The PDK used here is ASAP7 with modified .lib files: the timing, capacitance and power values were changed, while the .lef, .gds and wire RC files are unchanged. All results below are for the modified .lib, and differ from what the original PDK gives.

<file path="config.mk">
export PLATFORM = asap7
export DESIGN_NAME = seq_stage_ctrl
export DESIGN_NICKNAME = d
export VERILOG_FILES = /design/src/rtl/seq_pkg.sv /design/src/rtl/seq_ack_timer.sv /design/src/rtl/seq_stage_ctrl.sv
export SDC_FILE = /design/constraint.sdc
export NUM_CORES = 1
export LEC_CHECK = 0
export ABC_AREA = 1
export BC_NLDM_LIB_FILES = /design/modified/asap7sc7p5t_AO_RVT_FF_nldm_211120.lib /design/modified/asap7sc7p5t_INVBUF_RVT_FF_nldm_220122.lib /design/modified/asap7sc7p5t_OA_RVT_FF_nldm_211120.lib /design/modified/asap7sc7p5t_SIMPLE_RVT_FF_nldm_211120.lib /design/modified/asap7sc7p5t_SEQ_RVT_FF_nldm_220123.lib
export BUFFER_PORTS_ARGS = -buffer_cell BUFx2_ASAP7_75t_R
export CORE_UTILIZATION = 58
export CORNER = BC
export DETAILED_ROUTE_END_ITERATION = 7
export PLACE_DENSITY = 0.85
export SYNTH_ARGS = -nofsm -noshare
export SYNTH_HDL_FRONTEND = slang
export SYNTH_HIERARCHICAL = 1
export SYNTH_MINIMUM_KEEP_SIZE = 0
export SYNTH_SLANG_ARGS = --single-unit
</file>
<file path="constraint.sdc">
# times in ps, capacitances in fF
create_clock -name CLK -period 350 [get_ports CLK]
set_clock_uncertainty 20 [all_clocks]
set_input_delay 52.5 -clock CLK [delete_from_list [all_inputs] [get_ports CLK]]
set_output_delay 52.5 -clock CLK [all_outputs]
set_load 0.5 [all_outputs]
</file>
<file path="src/rtl/seq_pkg.sv">
// Shared definitions for the Y86 SEQ stage sequencer: instruction codes,
// processor status codes, the stage state type and the memory-op decoder.
package seq_pkg;

  localparam logic [3:0] ICODE_HALT   = 4'h0;
  localparam logic [3:0] ICODE_NOP    = 4'h1;
  localparam logic [3:0] ICODE_RRMOVL = 4'h2;
  localparam logic [3:0] ICODE_IRMOVL = 4'h3;
  localparam logic [3:0] ICODE_RMMOVL = 4'h4;
  localparam logic [3:0] ICODE_MRMOVL = 4'h5;
  localparam logic [3:0] ICODE_OPL    = 4'h6;
  localparam logic [3:0] ICODE_JXX    = 4'h7;
  localparam logic [3:0] ICODE_CALL   = 4'h8;
  localparam logic [3:0] ICODE_RET    = 4'h9;
  localparam logic [3:0] ICODE_PUSHL  = 4'hA;
  localparam logic [3:0] ICODE_POPL   = 4'hB;

  localparam logic [2:0] STAT_AOK = 3'd1;
  localparam logic [2:0] STAT_HLT = 3'd2;
  localparam logic [2:0] STAT_ADR = 3'd3;
  localparam logic [2:0] STAT_INS = 3'd4;

  typedef enum logic [2:0] {
    ST_IDLE,
    ST_FETCH,
    ST_DECODE,
    ST_EXEC,
    ST_MEM,
    ST_WB,
    ST_PCUPD,
    ST_HALT
  } stage_e;

  // Instructions that read or write data memory in the MEM stage.
  function automatic logic is_mem_op(input logic [3:0] code);
    logic hit;
    case (code)
      ICODE_RMMOVL, ICODE_MRMOVL, ICODE_CALL,
      ICODE_RET, ICODE_PUSHL, ICODE_POPL: hit = 1'b1;
      default:                            hit = 1'b0;
    endcase
    return hit;
  endfunction

endpackage

</file>
<file path="src/rtl/seq_ack_timer.sv">
// Memory acknowledge watchdog: counts consecutive request cycles without
// mem_ack and flags a timeout in the cycle the wait count reaches the limit.
// The counter is cleared whenever no request is active, so every new request
// starts from zero. An ack in the limit cycle suppresses the timeout.
module seq_ack_timer
  import seq_pkg::*;
#(
  parameter int ACK_TIMEOUT = 15
) (
  input  logic clk,
  input  logic rst,
  input  logic req_active,
  input  logic ack,
  output logic timeout
);

  localparam int CW = (ACK_TIMEOUT < 2) ? 1 : $clog2(ACK_TIMEOUT);
  localparam logic [CW-1:0] LIMIT = CW'(ACK_TIMEOUT - 1);

  logic [CW-1:0] wait_cnt_q, wait_cnt_d;

  // Next wait count and the timeout flag for the current request cycle.
  always_comb begin
    wait_cnt_d = wait_cnt_q;
    timeout    = 1'b0;
    if (!req_active || ack) begin
      wait_cnt_d = '0;
    end else if (wait_cnt_q == LIMIT) begin
      timeout    = 1'b1;
      wait_cnt_d = '0;
    end else begin
      wait_cnt_d = wait_cnt_q + 1'b1;
    end
  end

  // Wait counter register.
  always_ff @(posedge clk) begin
    if (rst) wait_cnt_q <= '0;
    else     wait_cnt_q <= wait_cnt_d;
  end

endmodule

</file>
<file path="src/rtl/seq_stage_ctrl.sv">
// Stage sequencer for the multi-cycle Y86 SEQ core. Walks the datapath through
// FETCH/DECODE/EXEC/MEM/WB/PCUPD, arbitrates the shared memory port between
// instruction fetch and data access, and freezes in HALT on any non-AOK status.
// Optional performance counters are built when SEQ_PERF_CNT_EN is defined.
module seq_stage_ctrl
  import seq_pkg::*;
#(
  parameter int ACK_TIMEOUT = 15
`ifdef SEQ_PERF_CNT_EN
  , parameter int CNT_W = 32
`endif
) (
  input  logic       CLK,
  input  logic       RESET,
  input  logic [3:0] icode,
  input  logic       instr_valid,
  input  logic       imem_error,
  input  logic       dmem_error,
  input  logic       mem_ack,
  output logic       mem_req,
  output logic       mem_sel,
  output logic       f_en,
  output logic       d_en,
  output logic       e_en,
  output logic       m_en,
  output logic       w_en,
  output logic       pc_en,
  output logic [2:0] stat
`ifdef SEQ_PERF_CNT_EN
  ,
  output logic [CNT_W-1:0] cycle_cnt,
  output logic [CNT_W-1:0] instr_cnt
`endif
);

  stage_e     state_q, state_d;
  logic [2:0] stat_q, stat_d;
  logic       mem_op;
  logic       req_active;
  logic       timeout;

  assign mem_op     = is_mem_op(icode);
  assign req_active = (state_q == ST_FETCH) || ((state_q == ST_MEM) && mem_op);
  assign mem_req    = req_active;
  assign mem_sel    = (state_q == ST_MEM) && mem_op;
  assign stat       = stat_q;

  // The watchdog only exists when a finite timeout is configured.
  generate
    if (ACK_TIMEOUT > 0) begin : g_timer
      seq_ack_timer #(
        .ACK_TIMEOUT(ACK_TIMEOUT)
      ) u_timer (
        .clk       (CLK),
        .rst       (RESET),
        .req_active(req_active),
        .ack       (mem_ack),
        .timeout   (timeout)
      );
    end else begin : g_no_timer
      assign timeout = 1'b0;
    end
  endgenerate

  // Next stage, next status and the Mealy stage strobes.
  always_comb begin
    state_d = state_q;
    stat_d  = stat_q;
    f_en    = 1'b0;
    d_en    = 1'b0;
    e_en    = 1'b0;
    m_en    = 1'b0;
    w_en    = 1'b0;
    pc_en   = 1'b0;
    case (state_q)
      ST_IDLE: state_d = ST_FETCH;
      ST_FETCH: begin
        if (mem_ack) begin
          f_en = 1'b1;
          if (imem_error) begin
            stat_d  = STAT_ADR;
            state_d = ST_HALT;
          end else if (!instr_valid) begin
            stat_d  = STAT_INS;
            state_d = ST_HALT;
          end else if (icode == ICODE_HALT) begin
            stat_d  = STAT_HLT;
            state_d = ST_HALT;
          end else begin
            state_d = ST_DECODE;
          end
        end else if (timeout) begin
          stat_d  = STAT_ADR;
          state_d = ST_HALT;
        end
      end
      ST_DECODE: begin
        d_en    = 1'b1;
        state_d = ST_EXEC;
      end
      ST_EXEC: begin
        e_en    = 1'b1;
        state_d = ST_MEM;
      end
      ST_MEM: begin
        if (!mem_op) begin
          state_d = ST_WB;
        end else if (mem_ack) begin
          m_en = 1'b1;
          if (dmem_error) begin
            stat_d  = STAT_ADR;
            state_d = ST_HALT;
          end else begin
            state_d = ST_WB;
          end
        end else if (timeout) begin
          stat_d  = STAT_ADR;
          state_d = ST_HALT;
        end
      end
      ST_WB: begin
        w_en    = 1'b1;
        state_d = ST_PCUPD;
      end
      ST_PCUPD: begin
        pc_en   = 1'b1;
        state_d = ST_FETCH;
      end
      ST_HALT: state_d = ST_HALT;
      default: state_d = ST_IDLE;
    endcase
  end

  // Stage and status registers; reset overrides everything.
  always_ff @(posedge CLK) begin
    if (RESET) begin
      state_q <= ST_IDLE;
      stat_q  <= STAT_AOK;
    end else begin
      state_q <= state_d;
      stat_q  <= stat_d;
    end
  end

`ifdef SEQ_PERF_CNT_EN
  logic [CNT_W-1:0] cycle_cnt_q, cycle_cnt_d;
  logic [CNT_W-1:0] instr_cnt_q, instr_cnt_d;

  assign cycle_cnt = cycle_cnt_q;
  assign instr_cnt = instr_cnt_q;

  // Free-running cycle count and retired-instruction count, both wrapping.
  always_comb begin
    cycle_cnt_d = cycle_cnt_q + 1'b1;
    instr_cnt_d = pc_en ? (instr_cnt_q + 1'b1) : instr_cnt_q;
  end

  // Performance counter registers.
  always_ff @(posedge CLK) begin
    if (RESET) begin
      cycle_cnt_q <= '0;
      instr_cnt_q <= '0;
    end else begin
      cycle_cnt_q <= cycle_cnt_d;
      instr_cnt_q <= instr_cnt_d;
    end
  end
`endif

endmodule
</file>
<file path="asap7_excerpts/config.mk">
# Excerpt of asap7/config.mk
# A value set with ?= is a default, which the design's own settings replace.
export DONT_USE_CELLS          = *x1p*_ASAP7* *xp*_ASAP7*
export DONT_USE_CELLS          += SDF* ICG*
export MIN_ROUTING_LAYER       ?= M2
export MIN_CLK_ROUTING_LAYER   ?= M4
export MAX_ROUTING_LAYER       ?= M7
</file>
<file path="asap7_excerpts/tech.lef">
# Excerpt of asap7/lef/asap7_tech_1x_201209.lef
LAYER M1
  TYPE ROUTING ;
  DIRECTION VERTICAL ;
  PITCH 0.036 ;
  WIDTH 0.018 ;
END M1
LAYER M2
  TYPE ROUTING ;
  DIRECTION HORIZONTAL ;
  WIDTH 0.018 ;
  PITCH 0.045 0.036 ;
END M2
LAYER M3
  TYPE ROUTING ;
  DIRECTION VERTICAL ;
  PITCH 0.036 ;
  WIDTH 0.018 ;
END M3
LAYER M4
  TYPE ROUTING ;
  DIRECTION HORIZONTAL ;
  PITCH 0.048 ;
  WIDTH 0.024 ;
END M4
LAYER M5
  TYPE ROUTING ;
  DIRECTION VERTICAL ;
  PITCH 0.048 ;
  WIDTH 0.024 ;
END M5
LAYER M6
  TYPE ROUTING ;
  DIRECTION HORIZONTAL ;
  PITCH 0.064 ;
  WIDTH 0.032 ;
END M6
LAYER M7
  TYPE ROUTING ;
  DIRECTION VERTICAL ;
  PITCH 0.064 ;
  WIDTH 0.032 ;
  TYPE ROUTING ;
  DIRECTION VERTICAL ;
END M7
# Excerpt of asap7/lef/asap7sc7p5t_28_R_1x_220121a.lef
SITE asap7sc7p5t
  CLASS CORE ;
  SIZE 0.054 BY 0.270 ;
END asap7sc7p5t
</file>
<file path="asap7_excerpts/setRC.tcl">
# Excerpt of asap7/setRC.tcl
# Resistance in kohm and capacitance in fF, per um of wire. Final timing uses extracted values instead.
set_layer_rc -layer M2 -resistance 4.62311E-02 -capacitance 1.84542E-01
set_layer_rc -layer M3 -resistance 3.63251E-02 -capacitance 1.53955E-01
set_layer_rc -layer M4 -resistance 2.03083E-02 -capacitance 1.89434E-01
set_layer_rc -layer M5 -resistance 1.93005E-02 -capacitance 1.71593E-01
set_layer_rc -layer M6 -resistance 1.18619E-02 -capacitance 1.76146E-01
set_layer_rc -layer M7 -resistance 1.25311E-02 -capacitance 1.47030E-01
set_wire_rc -signal -resistance 3.23151E-02 -capacitance 1.73323E-01
set_wire_rc -clock -resistance 5.13971E-02 -capacitance 1.44549E-01
</file>
<file path="asap7_excerpts/modified/cells.lib">
/* Modified .lib (not the original ASAP7 values) */
/* Excerpt of the modified library that the flow read. It holds, for a selection of cell families,
   the type with the most instances after synthesis of run 1. Some cells of the worst setup path
   after synthesis of run 1 are included. Some of that path's arcs have their delay table, with only
   the index points near the path's slews and loads. Where several tables fit an arc's edges, the
   slowest sets its delay; tables that set no delay on this path are left out. Further tables are
   examples, with their first few index points only. Units and nominal conditions, the same in each
   file, are given once. Everything else is left out. */
/* /design/modified/asap7sc7p5t_AO_RVT_FF_nldm_211120.lib (modified) */
library (asap7sc7p5t_AO_RVT_FF_nldm_211120) {
  delay_model : table_lookup;
  capacitive_load_unit (1,ff);
  leakage_power_unit : "1pW";
  time_unit : "1ps";
  voltage_unit : "1V";
  nom_voltage : 0.77;
  lu_table_template (delay_template_7x7_x1) {
    variable_1 : input_net_transition;
    variable_2 : total_output_net_capacitance;
  }
  cell (AO21x1_ASAP7_75t_R) {
    area : 0.08748;
    leakage_power () {
      value : 45.1083;
    }
    pin (Y) {
      direction : output;
      function : "(A1 * A2) + (B)";
      timing () {
        related_pin : "A1";
        timing_sense : positive_unate;
        timing_type : combinational;
        cell_rise (delay_template_7x7_x1) {
          index_1 ("5, 10");
          index_2 ("0.72, 1.44");
          values ( \
            "14.5205, 17.1992", \
            "15.5544, 18.2375" \
          );
        }
      }
    }
    pin (A1) {
      direction : input;
      capacitance : 0.601408;
    }
    pin (A2) {
      direction : input;
      capacitance : 0.615148;
    }
    pin (B) {
      direction : input;
      capacitance : 0.615429;
    }
  }
}
/* /design/modified/asap7sc7p5t_INVBUF_RVT_FF_nldm_220122.lib (modified) */
library (asap7sc7p5t_INVBUF_RVT_FF_nldm_211120) {
  lu_table_template (delay_template_7x7_x1) {
    variable_1 : input_net_transition;
    variable_2 : total_output_net_capacitance;
  }
  cell (BUFx6f_ASAP7_75t_R) {
    area : 0.1458;
    leakage_power () {
      value : 125.246;
    }
    pin (Y) {
      direction : output;
      function : "A";
      timing () {
        related_pin : "A";
        timing_sense : positive_unate;
        timing_type : combinational;
        cell_fall (delay_template_7x7_x1) {
          index_1 ("5, 10, 20, 40");
          index_2 ("5.76, 11.52");
          values ( \
            "14.7552, 17.7974", \
            "16.6324, 19.697", \
            "20.074, 23.0825", \
            "25.0749, 28.2229" \
          );
        }
      }
    }
    pin (A) {
      direction : input;
      capacitance : 0.973207;
    }
  }
  cell (INVx1_ASAP7_75t_R) {
    area : 0.04374;
    leakage_power () {
      value : 26.093;
    }
    pin (Y) {
      direction : output;
      function : "!A";
      timing () {
        related_pin : "A";
        timing_sense : negative_unate;
        timing_type : combinational;
        cell_rise (delay_template_7x7_x1) {
          index_1 ("5, 10, 20");
          index_2 ("1.44, 2.88, 5.76");
          values ( \
            "8.02926, 12.3606, 20.9036", \
            "9.91282, 14.2247, 22.8122", \
            "13.0567, 18.164, 26.756" \
          );
        }
      }
    }
    pin (A) {
      direction : input;
      capacitance : 0.478601;
    }
  }
}
/* /design/modified/asap7sc7p5t_OA_RVT_FF_nldm_211120.lib (modified) */
library (asap7sc7p5t_OA_RVT_FF_nldm_211120) {
  lu_table_template (delay_template_7x7_x1) {
    variable_1 : input_net_transition;
    variable_2 : total_output_net_capacitance;
  }
  cell (OAI21x1_ASAP7_75t_R) {
    area : 0.11664;
    leakage_power () {
      value : 76.9227;
    }
    pin (Y) {
      direction : output;
      function : "(!A1 * !A2) + (!B)";
      timing () {
        related_pin : "B";
        timing_sense : negative_unate;
        timing_type : combinational;
        when : "(!A1 * A2)";
        cell_rise (delay_template_7x7_x1) {
          index_1 ("5, 10, 20");
          index_2 ("0.72, 1.44");
          values ( \
            "4.24438, 5.2115", \
            "5.42414, 6.65285", \
            "7.05866, 8.72991" \
          );
        }
      }
    }
    pin (A1) {
      direction : input;
      capacitance : 1.04094;
    }
    pin (A2) {
      direction : input;
      capacitance : 0.906293;
    }
    pin (B) {
      direction : input;
      capacitance : 1.15827;
    }
  }
}
/* /design/modified/asap7sc7p5t_SIMPLE_RVT_FF_nldm_211120.lib (modified) */
library (asap7sc7p5t_SIMPLE_RVT_FF_nldm_250407) {
  lu_table_template (delay_template_7x7) {
    variable_1 : input_net_transition;
    variable_2 : total_output_net_capacitance;
  }
  power_lut_template (power_template_7x7) {
    variable_1 : input_transition_time;
    variable_2 : total_output_net_capacitance;
  }
  cell (AND3x1_ASAP7_75t_R) {
    area : 0.08748;
    cell_leakage_power : 50.941;
    leakage_power () {
      value : 50.941;
    }
    pin (Y) {
      direction : output;
      function : "(A * B * C)";
    }
    pin (A) {
      direction : input;
      capacitance : 0.483458;
    }
    pin (B) {
      direction : input;
      capacitance : 0.453211;
    }
    pin (C) {
      direction : input;
      capacitance : 0.477609;
    }
  }
  cell (AND3x4_ASAP7_75t_R) {
    area : 0.20412;
    pin (Y) {
      direction : output;
      function : "(A * B * C)";
      timing () {
        related_pin : "A";
        timing_sense : positive_unate;
        timing_type : combinational;
        cell_rise (delay_template_7x7) {
          index_1 ("5, 10");
          index_2 ("2.88, 5.76");
          values ( \
            "14.3689, 16.6128", \
            "15.4098, 17.6527" \
          );
        }
      }
    }
    pin (A) {
      direction : input;
      capacitance : 0.803092;
    }
    pin (B) {
      direction : input;
      capacitance : 0.770125;
    }
    pin (C) {
      direction : input;
      capacitance : 0.796381;
    }
  }
  cell (NAND2x1_ASAP7_75t_R) {
    area : 0.08748;
    cell_leakage_power : 35.0509;
    leakage_power () {
      value : 35.0509;
    }
    pin (Y) {
      direction : output;
      function : "(!A) + (!B)";
      internal_power () {
        related_pin : "B";
        rise_power (power_template_7x7) {
          index_1 ("5, 10");
          index_2 ("0.72, 1.44, 2.88");
          values ( \
            "0.261582, 0.285994, 0.30833", \
            "0.238578, 0.259758, 0.284393" \
          );
        }
      }
    }
    pin (A) {
      direction : input;
      capacitance : 0.992662;
    }
    pin (B) {
      direction : input;
      capacitance : 0.994106;
    }
  }
  cell (NAND2x2_ASAP7_75t_R) {
    area : 0.1458;
    pin (Y) {
      direction : output;
      function : "(!A) + (!B)";
      timing () {
        related_pin : "B";
        timing_sense : negative_unate;
        timing_type : combinational;
        cell_rise (delay_template_7x7) {
          index_1 ("5, 10");
          index_2 ("1.44, 2.88");
          values ( \
            "5.64487, 7.51382", \
            "7.05144, 8.93729" \
          );
        }
      }
    }
    pin (A) {
      direction : input;
      capacitance : 1.93116;
    }
    pin (B) {
      direction : input;
      capacitance : 2.04402;
    }
  }
  cell (NOR2x1_ASAP7_75t_R) {
    area : 0.08748;
    cell_leakage_power : 32.5698;
    leakage_power () {
      value : 32.5698;
    }
    pin (Y) {
      direction : output;
      function : "(!A * !B)";
      timing () {
        related_pin : "B";
        timing_sense : negative_unate;
        timing_type : combinational;
        cell_fall (delay_template_7x7) {
          index_1 ("10, 20");
          index_2 ("1.44, 2.88");
          values ( \
            "6.62279, 9.18282", \
            "8.34135, 11.3955" \
          );
        }
      }
      internal_power () {
        related_pin : "B";
        rise_power (power_template_7x7) {
          index_1 ("5, 10, 20");
          index_2 ("0.72, 1.44");
          values ( \
            "0.483705, 0.494883", \
            "0.471276, 0.480547", \
            "0.46908, 0.473784" \
          );
        }
      }
    }
    pin (A) {
      direction : input;
      capacitance : 0.958707;
    }
    pin (B) {
      direction : input;
      capacitance : 0.971687;
    }
  }
  cell (XOR2x1_ASAP7_75t_R) {
    area : 0.17496;
    cell_leakage_power : 61.2167;
    leakage_power () {
      value : 61.2167;
    }
    pin (Y) {
      direction : output;
      function : "(A * !B) + (!A * B)";
      timing () {
        related_pin : "A";
        timing_sense : non_unate;
        timing_type : combinational;
        cell_rise (delay_template_7x7) {
          index_1 ("5, 10, 20");
          index_2 ("0.72, 1.44");
          values ( \
            "7.359, 9.14507", \
            "8.38402, 10.1782", \
            "9.96857, 12.0423" \
          );
        }
      }
    }
    pin (A) {
      direction : input;
      capacitance : 1.44538;
    }
    pin (B) {
      direction : input;
      capacitance : 1.44238;
    }
  }
}
/* /design/modified/asap7sc7p5t_SEQ_RVT_FF_nldm_220123.lib (modified) */
library (asap7sc7p5t_SEQ_RVT_FF_nldm_220123) {
  lu_table_template (delay_template_7x7) {
    variable_1 : input_net_transition;
    variable_2 : total_output_net_capacitance;
  }
  power_lut_template (passive_power_template_7x1) {
    variable_1 : input_transition_time;
  }
  cell (DFFHQNx1_ASAP7_75t_R) {
    area : 0.2916;
    leakage_power () {
      value : 126.586;
    }
    pin (QN) {
      direction : output;
      function : "IQN";
      timing () {
        related_pin : "CLK";
        timing_sense : non_unate;
        timing_type : rising_edge;
        cell_fall (delay_template_7x7) {
          index_1 ("5, 10, 20");
          index_2 ("0.72, 1.44");
          values ( \
            "35.1209, 39.01", \
            "36.7831, 40.6756", \
            "39.7425, 43.6361" \
          );
        }
      }
    }
    pin (CLK) {
      direction : input;
      capacitance : 0.381067;
      internal_power () {
        when : "(!D * !QN)";
        fall_power (passive_power_template_7x1) {
          index_1 ("5, 10, 20");
          values ( \
            "0.766435, 0.760248, 0.754742" \
          );
        }
      }
    }
    pin (D) {
      direction : input;
      capacitance : 0.453585;
    }
    ff (IQN,IQNN) {
      clocked_on : "CLK";
      next_state : "!D";
    }
  }
}
</file>
Results with the modified .lib:
* Use of the excerpt's cells after synthesis of run 1
Cells by type:
- NOR2x1 | count 23, area of all instances 2.012 sq um
- INVx1 | count 11, area of all instances 0.481 sq um
- DFFHQNx1 | count 10, area of all instances 2.916 sq um
- NAND2x1 | count 6, area of all instances 0.525 sq um
- AND3x1 | count 5, area of all instances 0.437 sq um
- NAND2x2 | count 4, area of all instances 0.583 sq um
- OAI21x1 | count 4, area of all instances 0.467 sq um
- AO21x1 | count 3, area of all instances 0.262 sq um
- BUFx6f | count 2, area of all instances 0.292 sq um
- AND3x4 | count 1, area of all instances 0.204 sq um
- XOR2x1 | count 1, area of all instances 0.175 sq um
- other types (11) | count 31, area of all instances 3.980 sq um
- total | count 101, area of all instances 12.335 sq um

* Worst setup path after synthesis of run 1, arc by arc
No wires, ideal clock.
Launch: path type flip-flop to flip-flop, clock arrival at the launching flip-flop 0.0 ps
Arcs:
- DFFHQNx1 | pins CLK -> QN, transitions rise -> fall, input transition 0.0 ps, load capacitance 0.97 fF, arc delay 34.8 ps, output arrival 34.8 ps
- BUFx6f | pins A -> Y, transitions fall -> fall, input transition 15.7 ps, load capacitance 6.82 fF, arc delay 19.2 ps, output arrival 54.0 ps
- INVx5 | pins A -> Y, transitions fall -> rise, input transition 10.4 ps, load capacitance 3.55 fF, arc delay 7.3 ps, output arrival 61.3 ps
- AND3x4 | pins A -> Y, transitions rise -> rise, input transition 8.5 ps, load capacitance 4.47 fF, arc delay 16.3 ps, output arrival 77.6 ps
- INVx5 | pins A -> Y, transitions rise -> fall, input transition 9.9 ps, load capacitance 4.66 fF, arc delay 7.2 ps, output arrival 84.9 ps
- OAI21x1 | pins B -> Y, transitions fall -> rise, input transition 8.4 ps, load capacitance 1.42 fF, arc delay 6.2 ps, output arrival 91.0 ps
- INVx2 | pins A -> Y, transitions rise -> fall, input transition 14.7 ps, load capacitance 2.49 fF, arc delay 9.1 ps, output arrival 100.1 ps
- NOR3x1 | pins B -> Y, transitions fall -> rise, input transition 10.9 ps, load capacitance 1.45 fF, arc delay 8.5 ps, output arrival 108.6 ps
- NOR2x1 | pins B -> Y, transitions rise -> fall, input transition 11.1 ps, load capacitance 2.29 fF, arc delay 8.4 ps, output arrival 117.0 ps
- INVx1 | pins A -> Y, transitions fall -> rise, input transition 10.9 ps, load capacitance 1.45 fF, arc delay 10.2 ps, output arrival 127.2 ps
- OAI21x1 | pins A2 -> Y, transitions rise -> fall, input transition 13.1 ps, load capacitance 1.23 fF, arc delay 8.1 ps, output arrival 135.3 ps
- NOR3x1 | pins B -> Y, transitions fall -> rise, input transition 12.7 ps, load capacitance 1.79 fF, arc delay 9.4 ps, output arrival 144.7 ps
- NOR2x2 | pins A -> Y, transitions rise -> fall, input transition 13.3 ps, load capacitance 2.04 fF, arc delay 7.3 ps, output arrival 152.0 ps
- NAND2x2 | pins B -> Y, transitions fall -> rise, input transition 8.0 ps, load capacitance 0.45 fF, arc delay 5.2 ps, output arrival 157.2 ps
End of the path: arrival time 157.2 ps, data required time 313.4 ps, setup slack 156.2 ps

Results with the modified .lib:
==> results.tsv, run 1 <==
stage	metric	value	unit
worst_setup_path	Startpoint Class	register	
yosys	post-synth net total	111	
worst_setup_path	Critical Path End Type	primary output	
yosys	xor/xnor share of the synthesized area	0.02719	
route	Routed WL per cell	1.208	um
flow_run	total of max-cap violations	0	
yosys	post-synthesis cell count	101	
worst_setup_path	CP cell instances	INVx5 > AND3x4 > INVx5 > OAI21x1 > BUFx2	
layout	ANT cells	0	
clocking	CTS root buffer	BUFx2	
worst_setup_path	Slowest Stage Delay on Critical Path	65	ps
grt	gr ovfl total	0	
floorplan	I/O pin total	21	
clocking	htree depth	1	
clocking	clock slew at reported path FFs	14	ps
layout	final core occ	0.7500	
route	total number of vias	810	
yosys	simple-gate share of the synthesized area	0.5319	
worst_setup_path	Top Family by Delay on Critical Path	flip-flops	
yosys	compound-gate portion of the synthesized area	0.1028	
yosys	Seq cells post-synth	10	
yosys	largest family of logic cells by synthesized area	simple AND/OR/NAND/NOR gates	
sta	max-slew violations	0	
layout	leading cell types in the layout, fill and taps excluded	NOR2x1 (23), BUFx2 (23), INVx1 (11)	
power_and_ir_drop	peak supply drop	2.977	mV
worst_setup_path	slowest CP cell	DFFHQNx1	
clocking	TritonCTS clock tree	built	
clocking	Post-CTS Hold Fix Bufs	0	
grt	global-route wire length before repair	324	um
route	DR vias/cell	5.260	
sta	Slew @ Worst Pin	59.72	ps
route	DR pass1 iterations	2	
worst_setup_path	Crit path top cell by count	INVx5	
clocking	CTS resizes	0	
route	DRT iter0 DRCs	7	
floorplan	DIE WIDTH	6.611	um
layout	area growth from synthesis to layout	19.15	%
grt	vias in the first global route	836	
sta	max_slew headroom	0.8134	
yosys	sequential share of the synthesized area	0.2364	
floorplan	row count	16	
sta	Final Hold Viols	0	
worst_setup_path	Worst EP arrival	160	ps
route	DRT Wirelength	186	um
clocking	total clock buffers created by CTS	3	
place	DP HPWL	164.7	um
power_and_ir_drop	pwr dens	9626	nW/um2
sta	PnR worst setup slack	117.5	ps
sta	fin crit share	0.6642	
place	Buffers on Ports	20	
layout	Final #Nets	133	
yosys	synthesized cell area	12.34	um2
min_path	hold crit path type	input pin to register	
layout	Final Instance Area	14.70	um2
grt	Total GRT Usage	0.05919	
route	M3 WL	94	um
route	DRT M2 WL	70	um
worst_setup_path	Buf/Inv on CP	3	
worst_setup_path	Worst Path Class, Setup	register to primary output	
clocking	worst skew pair latency	31	ps
sta	setup tns final	0	ps
floorplan	core area	19.60	um2
worst_setup_path	worst-path fanout max	6	
sta	hold_ws	13.20	ps
status	run status	completed	
route	Routed M4 length	14	um
grt	largest net degree at the start of global routing	8	
floorplan	Starting Density	0.6295	
yosys	yosys warns	33	
floorplan	Die Ht	6.611	um
sta	RSZ-0062 raised after global routing	false	
floorplan	die area	43.71	um2
clocking	Max Root-Sink Buffers	2	
yosys	synth unique cells	22	
sta	Fmax	4.302	GHz
place	placed instance area	14.36	um2
route	Final ANT Viol Nets	0	
clocking	Setup Fix Bufs, Post-CTS	0	
yosys	adder-cell area share of the yosys netlist	0	
sta	setup violators final	0	
place	pre-CTS setup slack	131.6	ps
sta	Period minus WS final	232.5	ps
yosys	average size of a mapped cell	0.1221	um2
layout	share of cells above drive strength 1	0.4016	
worst_setup_path	CP Data Required Time	278	ps
clocking	clock sink count	10	
route	residual DRC count	0	
place	routability-driven placement congestion ratio	0.4952	
power_and_ir_drop	leakage	5.758	nW
-- area by class of cell --
class / instances / area [um2]
multi-input cells: 72 / 8.165
well taps: 32 / 0.9331
flip-flops and latches: 10 / 2.916
clock buffers: 4 / 0.3353
inverters: 16 / 0.8894
fillers: 115 / 4.899
repair buffers: 20 / 1.458
-- worst paths after layout --
| kind | startpoint | to | slack, ps | cells after the start |
|---|---|---|---|---|
| setup reg to reg | state_q[0] | state_q[0] | 138 | 11 |
| hold / removal | RESET | stat[1] | 13 | 2 |
| hold reg to reg | stat[2] | stat[2] | 26 | 3 |
| setup / recovery | state_q[0] | mem_req | 118 | 5 |
-- cells by family after synthesis --
logic type	Yosys count
AND/OR/NAND/NOR	58
buffers and inverters	19
AO/OA/AOI/OAI	12
flip-flops	10
XOR/XNOR	2
-- power by group --
part | leakage, nW | internal, mW | switching, mW
combinational | 4.31 | 0.0232 | 0.0334
sequential | 1.34 | 0.0527 | 0.00642
clock | 0.104 | 0.0135 | 0.0123
total | 5.76 | 0.0893 | 0.0521
-- cells in the mapped netlist --
| cell | n | share of area |
|---|---|---|
| INVx2 | 2 | 0.0095 |
| NAND2x2 | 4 | 0.047 |
| AND3x4 | 1 | 0.017 |
| DFFHQNx1 | 10 | 0.24 |
| XOR2x1 | 1 | 0.014 |
| AND2x2 | 4 | 0.028 |
| INVx4 | 1 | 0.0071 |
| OAI21x1 | 4 | 0.038 |
| AND3x1 | 5 | 0.035 |
| XNOR2x2 | 1 | 0.013 |
| BUFx2 | 1 | 0.0059 |
| AO21x1 | 3 | 0.021 |
| INVx5 | 2 | 0.017 |
| INVx1 | 11 | 0.039 |
| NOR2x2 | 6 | 0.071 |
| NAND2x1 | 6 | 0.043 |
| AOI21x1 | 2 | 0.019 |
| BUFx6f | 2 | 0.024 |
| NOR3x2 | 1 | 0.024 |
| OA21x2 | 3 | 0.025 |
| NOR2x1 | 23 | 0.16 |
| NOR3x1 | 8 | 0.10 |
-- worst reg2reg max path: stages, from the launching register on --
cell and delay, ps:
DFFHQNx1 63, INVx5 15, AND3x4 19, INVx5 8, OAI21x1 7, INVx2 10
NOR3x1 9, NOR2x1 10, INVx1 12, OA21x2 16, NOR2x1 6, AOI21x1 9
-- flip-flops by register name, indices dropped and copies added (netlist names) --
| register | flops |
|---|---|
| g_timer.u_timer/wait_cnt_q | 4 |
| stat | 3 |
| state_q | 3 |
-- stage by stage --
stage | power (mW) | std cells
2_1_floorplan | 0.1088 | 101
3_3_place_gp | 0.1166 | 150
3_5_place_dp | 0.1174 | 150
4_1_cts | 0.1422 | 154
5_1_grt | 0.1466 | 154
6_report | 0.1415 | 154
-- routing by layer --
layer | part of all wire | vias up | track usage
M3 | 0.51 | 30 | 0.1287
M7 | 0 | - | 0
M2 | 0.38 | 417 | 0.1086
M5 | 0.038 | 0 | 0.01305
M1 | - | 350 | -
M6 | 0 | 0 | 0
M4 | 0.075 | 13 | 0.03627
No activity file was read; power rests on OpenSTA's default activity.
==> run 2: changes to the inputs <==
--- a/config.mk
+++ b/config.mk
@@ -8,10 +8,11 @@
 export ABC_AREA = 1
 export BC_NLDM_LIB_FILES = /design/modified/asap7sc7p5t_AO_RVT_FF_nldm_211120.lib /design/modified/asap7sc7p5t_INVBUF_RVT_FF_nldm_220122.lib /design/modified/asap7sc7p5t_OA_RVT_FF_nldm_211120.lib /design/modified/asap7sc7p5t_SIMPLE_RVT_FF_nldm_211120.lib /design/modified/asap7sc7p5t_SEQ_RVT_FF_nldm_220123.lib
 export BUFFER_PORTS_ARGS = -buffer_cell BUFx2_ASAP7_75t_R
-export CORE_UTILIZATION = 58
+export CORE_ASPECT_RATIO = 0.75
+export CORE_UTILIZATION = 49
 export CORNER = BC
 export DETAILED_ROUTE_END_ITERATION = 7
-export PLACE_DENSITY = 0.85
+export PLACE_DENSITY = 0.77
 export SYNTH_ARGS = -nofsm -noshare
 export SYNTH_HDL_FRONTEND = slang
 export SYNTH_HIERARCHICAL = 1
==> constraint.sdc (replaced) <==
# times in ps, capacitances in fF
create_clock -name CLK -period 200 [get_ports CLK]
set_clock_uncertainty 20 [all_clocks]
set_input_delay 30 -clock CLK [delete_from_list [all_inputs] [get_ports CLK]]
set_output_delay 30 -clock CLK [all_outputs]
set_load 0.5 [all_outputs]
Results with the modified .lib:
==> results.tsv, run 2 (synthesized netlist as in run 1, its figures left out) <==
stage	metric	value	unit
place	DP HPWL	180.6	um
sta	setup violators final	0	
worst_setup_path	slowest CP cell	DFFHQNx1	
clocking	CTS root buffer	BUFx2	
sta	RSZ-0062 raised after global routing	true	
sta	Slew @ Worst Pin	36.08	ps
sta	Period minus WS final	197.0	ps
route	DRT Wirelength	216	um
layout	final std cells w/o fill	165	
worst_setup_path	worst-path fanout max	3	
grt	grt M4 use	0.02850	
worst_setup_path	Top Family by Delay on Critical Path	flip-flops	
clocking	clock sink count	10	
power_and_ir_drop	pwr dens	16660	nW/um2
clocking	htree depth	1	
power_and_ir_drop	peak supply drop	7.693	mV
worst_setup_path	Slowest Stage Delay on Critical Path	43	ps
layout	area growth from synthesis to layout	28.96	%
flow_run	total of max-cap violations	0	
route	DR vias/cell	5.467	
grt	global-route wire length before repair	341	um
worst_setup_path	r2r setup slk	6	ps
grt	Global Route M3 Usage	0.1035	
grt	largest net degree at the start of global routing	7	
status	run status	completed	
layout	leading cell types in the layout, fill and taps excluded	BUFx2 (23), NOR2x1 (22), BUFx3 (12)	
layout	commonest non-fill, non-tap cell in the layout	BUFx2	
clocking	TritonCTS clock tree	built	
floorplan	die area	49.45	um2
sta	Fmax	5.075	GHz
floorplan	row count	15	
worst_setup_path	worst r2r path cells	11	
floorplan	Starting Density	0.5321	
layout	Final Instance Area	15.91	um2
clocking	clock slew at reported path FFs	14	ps
power_and_ir_drop	leakage	6.423	nW
floorplan	I/O pin total	21	
worst_setup_path	Worst EP arrival	147	ps
layout	Final #Nets	146	
grt	busiest grt layer	M2	
grt	M2 Usage GRT	0.1193	
sta	max-slew violations	0	
layout	ANT cells	0	
place	placed instance area	14.83	um2
sta	Final Hold Viols	0	
sta	fin crit share	0.9852	
worst_setup_path	Buf/Inv on CP	3	
clocking	Max Root-Sink Buffers	2	
worst_setup_path	CP cell instances	INVx2 > NOR2x2 > NAND2x2 > BUFx6f > NOR2x2 > AND2x2 > BUFx3	
clocking	total clock buffers created by CTS	3	
worst_setup_path	CP Data Required Time	150	ps
grt	Total GRT Usage	0.05475	
route	residual DRC count	0	
sta	max_slew headroom	0.8872	
layout	Largest register FFs	4	
grt	gr ovfl total	0	
route	DRT iter0 DRCs	9	
worst_setup_path	crit path capture	m_en	
worst_setup_path	Crit path top cell by count	NOR2x2	
place	pre-CTS setup slack	5.953	ps
layout	share of cells above drive strength 1	0.4741	
floorplan	core area	23.18	um2
route	DR pass1 iterations	2	
route	Routed WL per cell	1.309	um
worst_setup_path	Crit. Startpoint	state_q[1]	
worst_setup_path	Startpoint Class	register	
route	total number of vias	902	
worst_setup_path	r2r endpoint	state_q[0]	
worst_setup_path	Critical Path End Type	primary output	
clocking	worst skew pair latency	30	ps
worst_setup_path	Critical Path Stages	7	
grt	vias in the first global route	835	
sta	setup tns final	0	ps
layout	Biggest register	g_timer.u_timer/wait_cnt_q	
worst_setup_path	Critical R2R Launch	state_q[1]	
min_path	hold crit path type	input pin to register	
worst_setup_path	Worst Path Class, Setup	register to primary output	
place	Buffers on Ports	20	
sta	PnR worst setup slack	2.951	ps
power_and_ir_drop	Final Power	265.1	uW
layout	# fillers	124	
place	cell count after placement	154	
floorplan	Die Ht	6.345	um
place	routability-driven placement congestion ratio	0.4880	
floorplan	DIE WIDTH	7.793	um
route	Final ANT Viol Nets	0	
[run 2: cell count changes in the layout (fill, tap and decap cells not counted)]
cell,before,now
NOR2x1,23,22
INVx1,11,10
BUFx3,0,12
BUFx6f,0,1
NOR2x2,6,7
INVx2,2,3
[run 2: worst min-delay path by stage]
| stage | from | depth (start not counted) | slack (ps) | to |
|---|---|---|---|---|
| 2_1_floorplan | RESET | 1 | 4 | stat[1] |
| 3_3_place_gp | stat[2] | 3 | 23 | stat[2] |
| 3_5_place_dp | stat[2] | 3 | 23 | stat[2] |
| 4_1_cts | RESET | 3 | 2 | stat[2] |
| 5_1_grt | RESET | 3 | 1 | stat[1] |
| 6_report | RESET | 3 | 3 | stat[1] |
[run 2: metrics by stage]
step	hold WS, ps	utilization
2_1_floorplan	3.705	-
3_3_place_gp	22.58	0.6396
3_5_place_dp	22.80	0.6396
4_1_cts	2.392	0.6660
5_1_grt	1.395	0.6862
6_report	2.553	0.6862
[run 2: power breakdown]
part,internal [mW],switching [mW]
Combinational,0.0533,0.0677
Sequential,0.0921,0.00685
Clock,0.0236,0.0215
Total,0.169,0.0960
[run 2: tightest hold or removal path, stage by stage]
cell	delay, ps
BUFx2	11
BUFx2	18
NOR2x1	7
[run 2: repair_timing]
action,CTS,global route
pin swaps,1,1
endpoints found under the setup margin,2,3
endpoints found under the hold margin,3,0
hold buffers,1,0
gates resized for setup,1,4
setup buffers,2,4
[run 2: final cells by class]
type,instances,area (um2),area share
Timing Repair Buffer,33,2.654,0.1668
Tap cell,30,0.8748,0.05500
Multi-Input combinational cell,72,8.223,0.5170
Clock buffer,4,0.3353,0.02108
Inverter,16,0.9040,0.05683
Sequential cell,10,2.916,0.1833
[run 2: per-layer routing]
layer  wire (um)  vias to the layer above
M7             0                        -
M6             0                        0
M5            10                        0
M4            19                       14
M3           101                       48
M2            84                      463
M1             -                      377
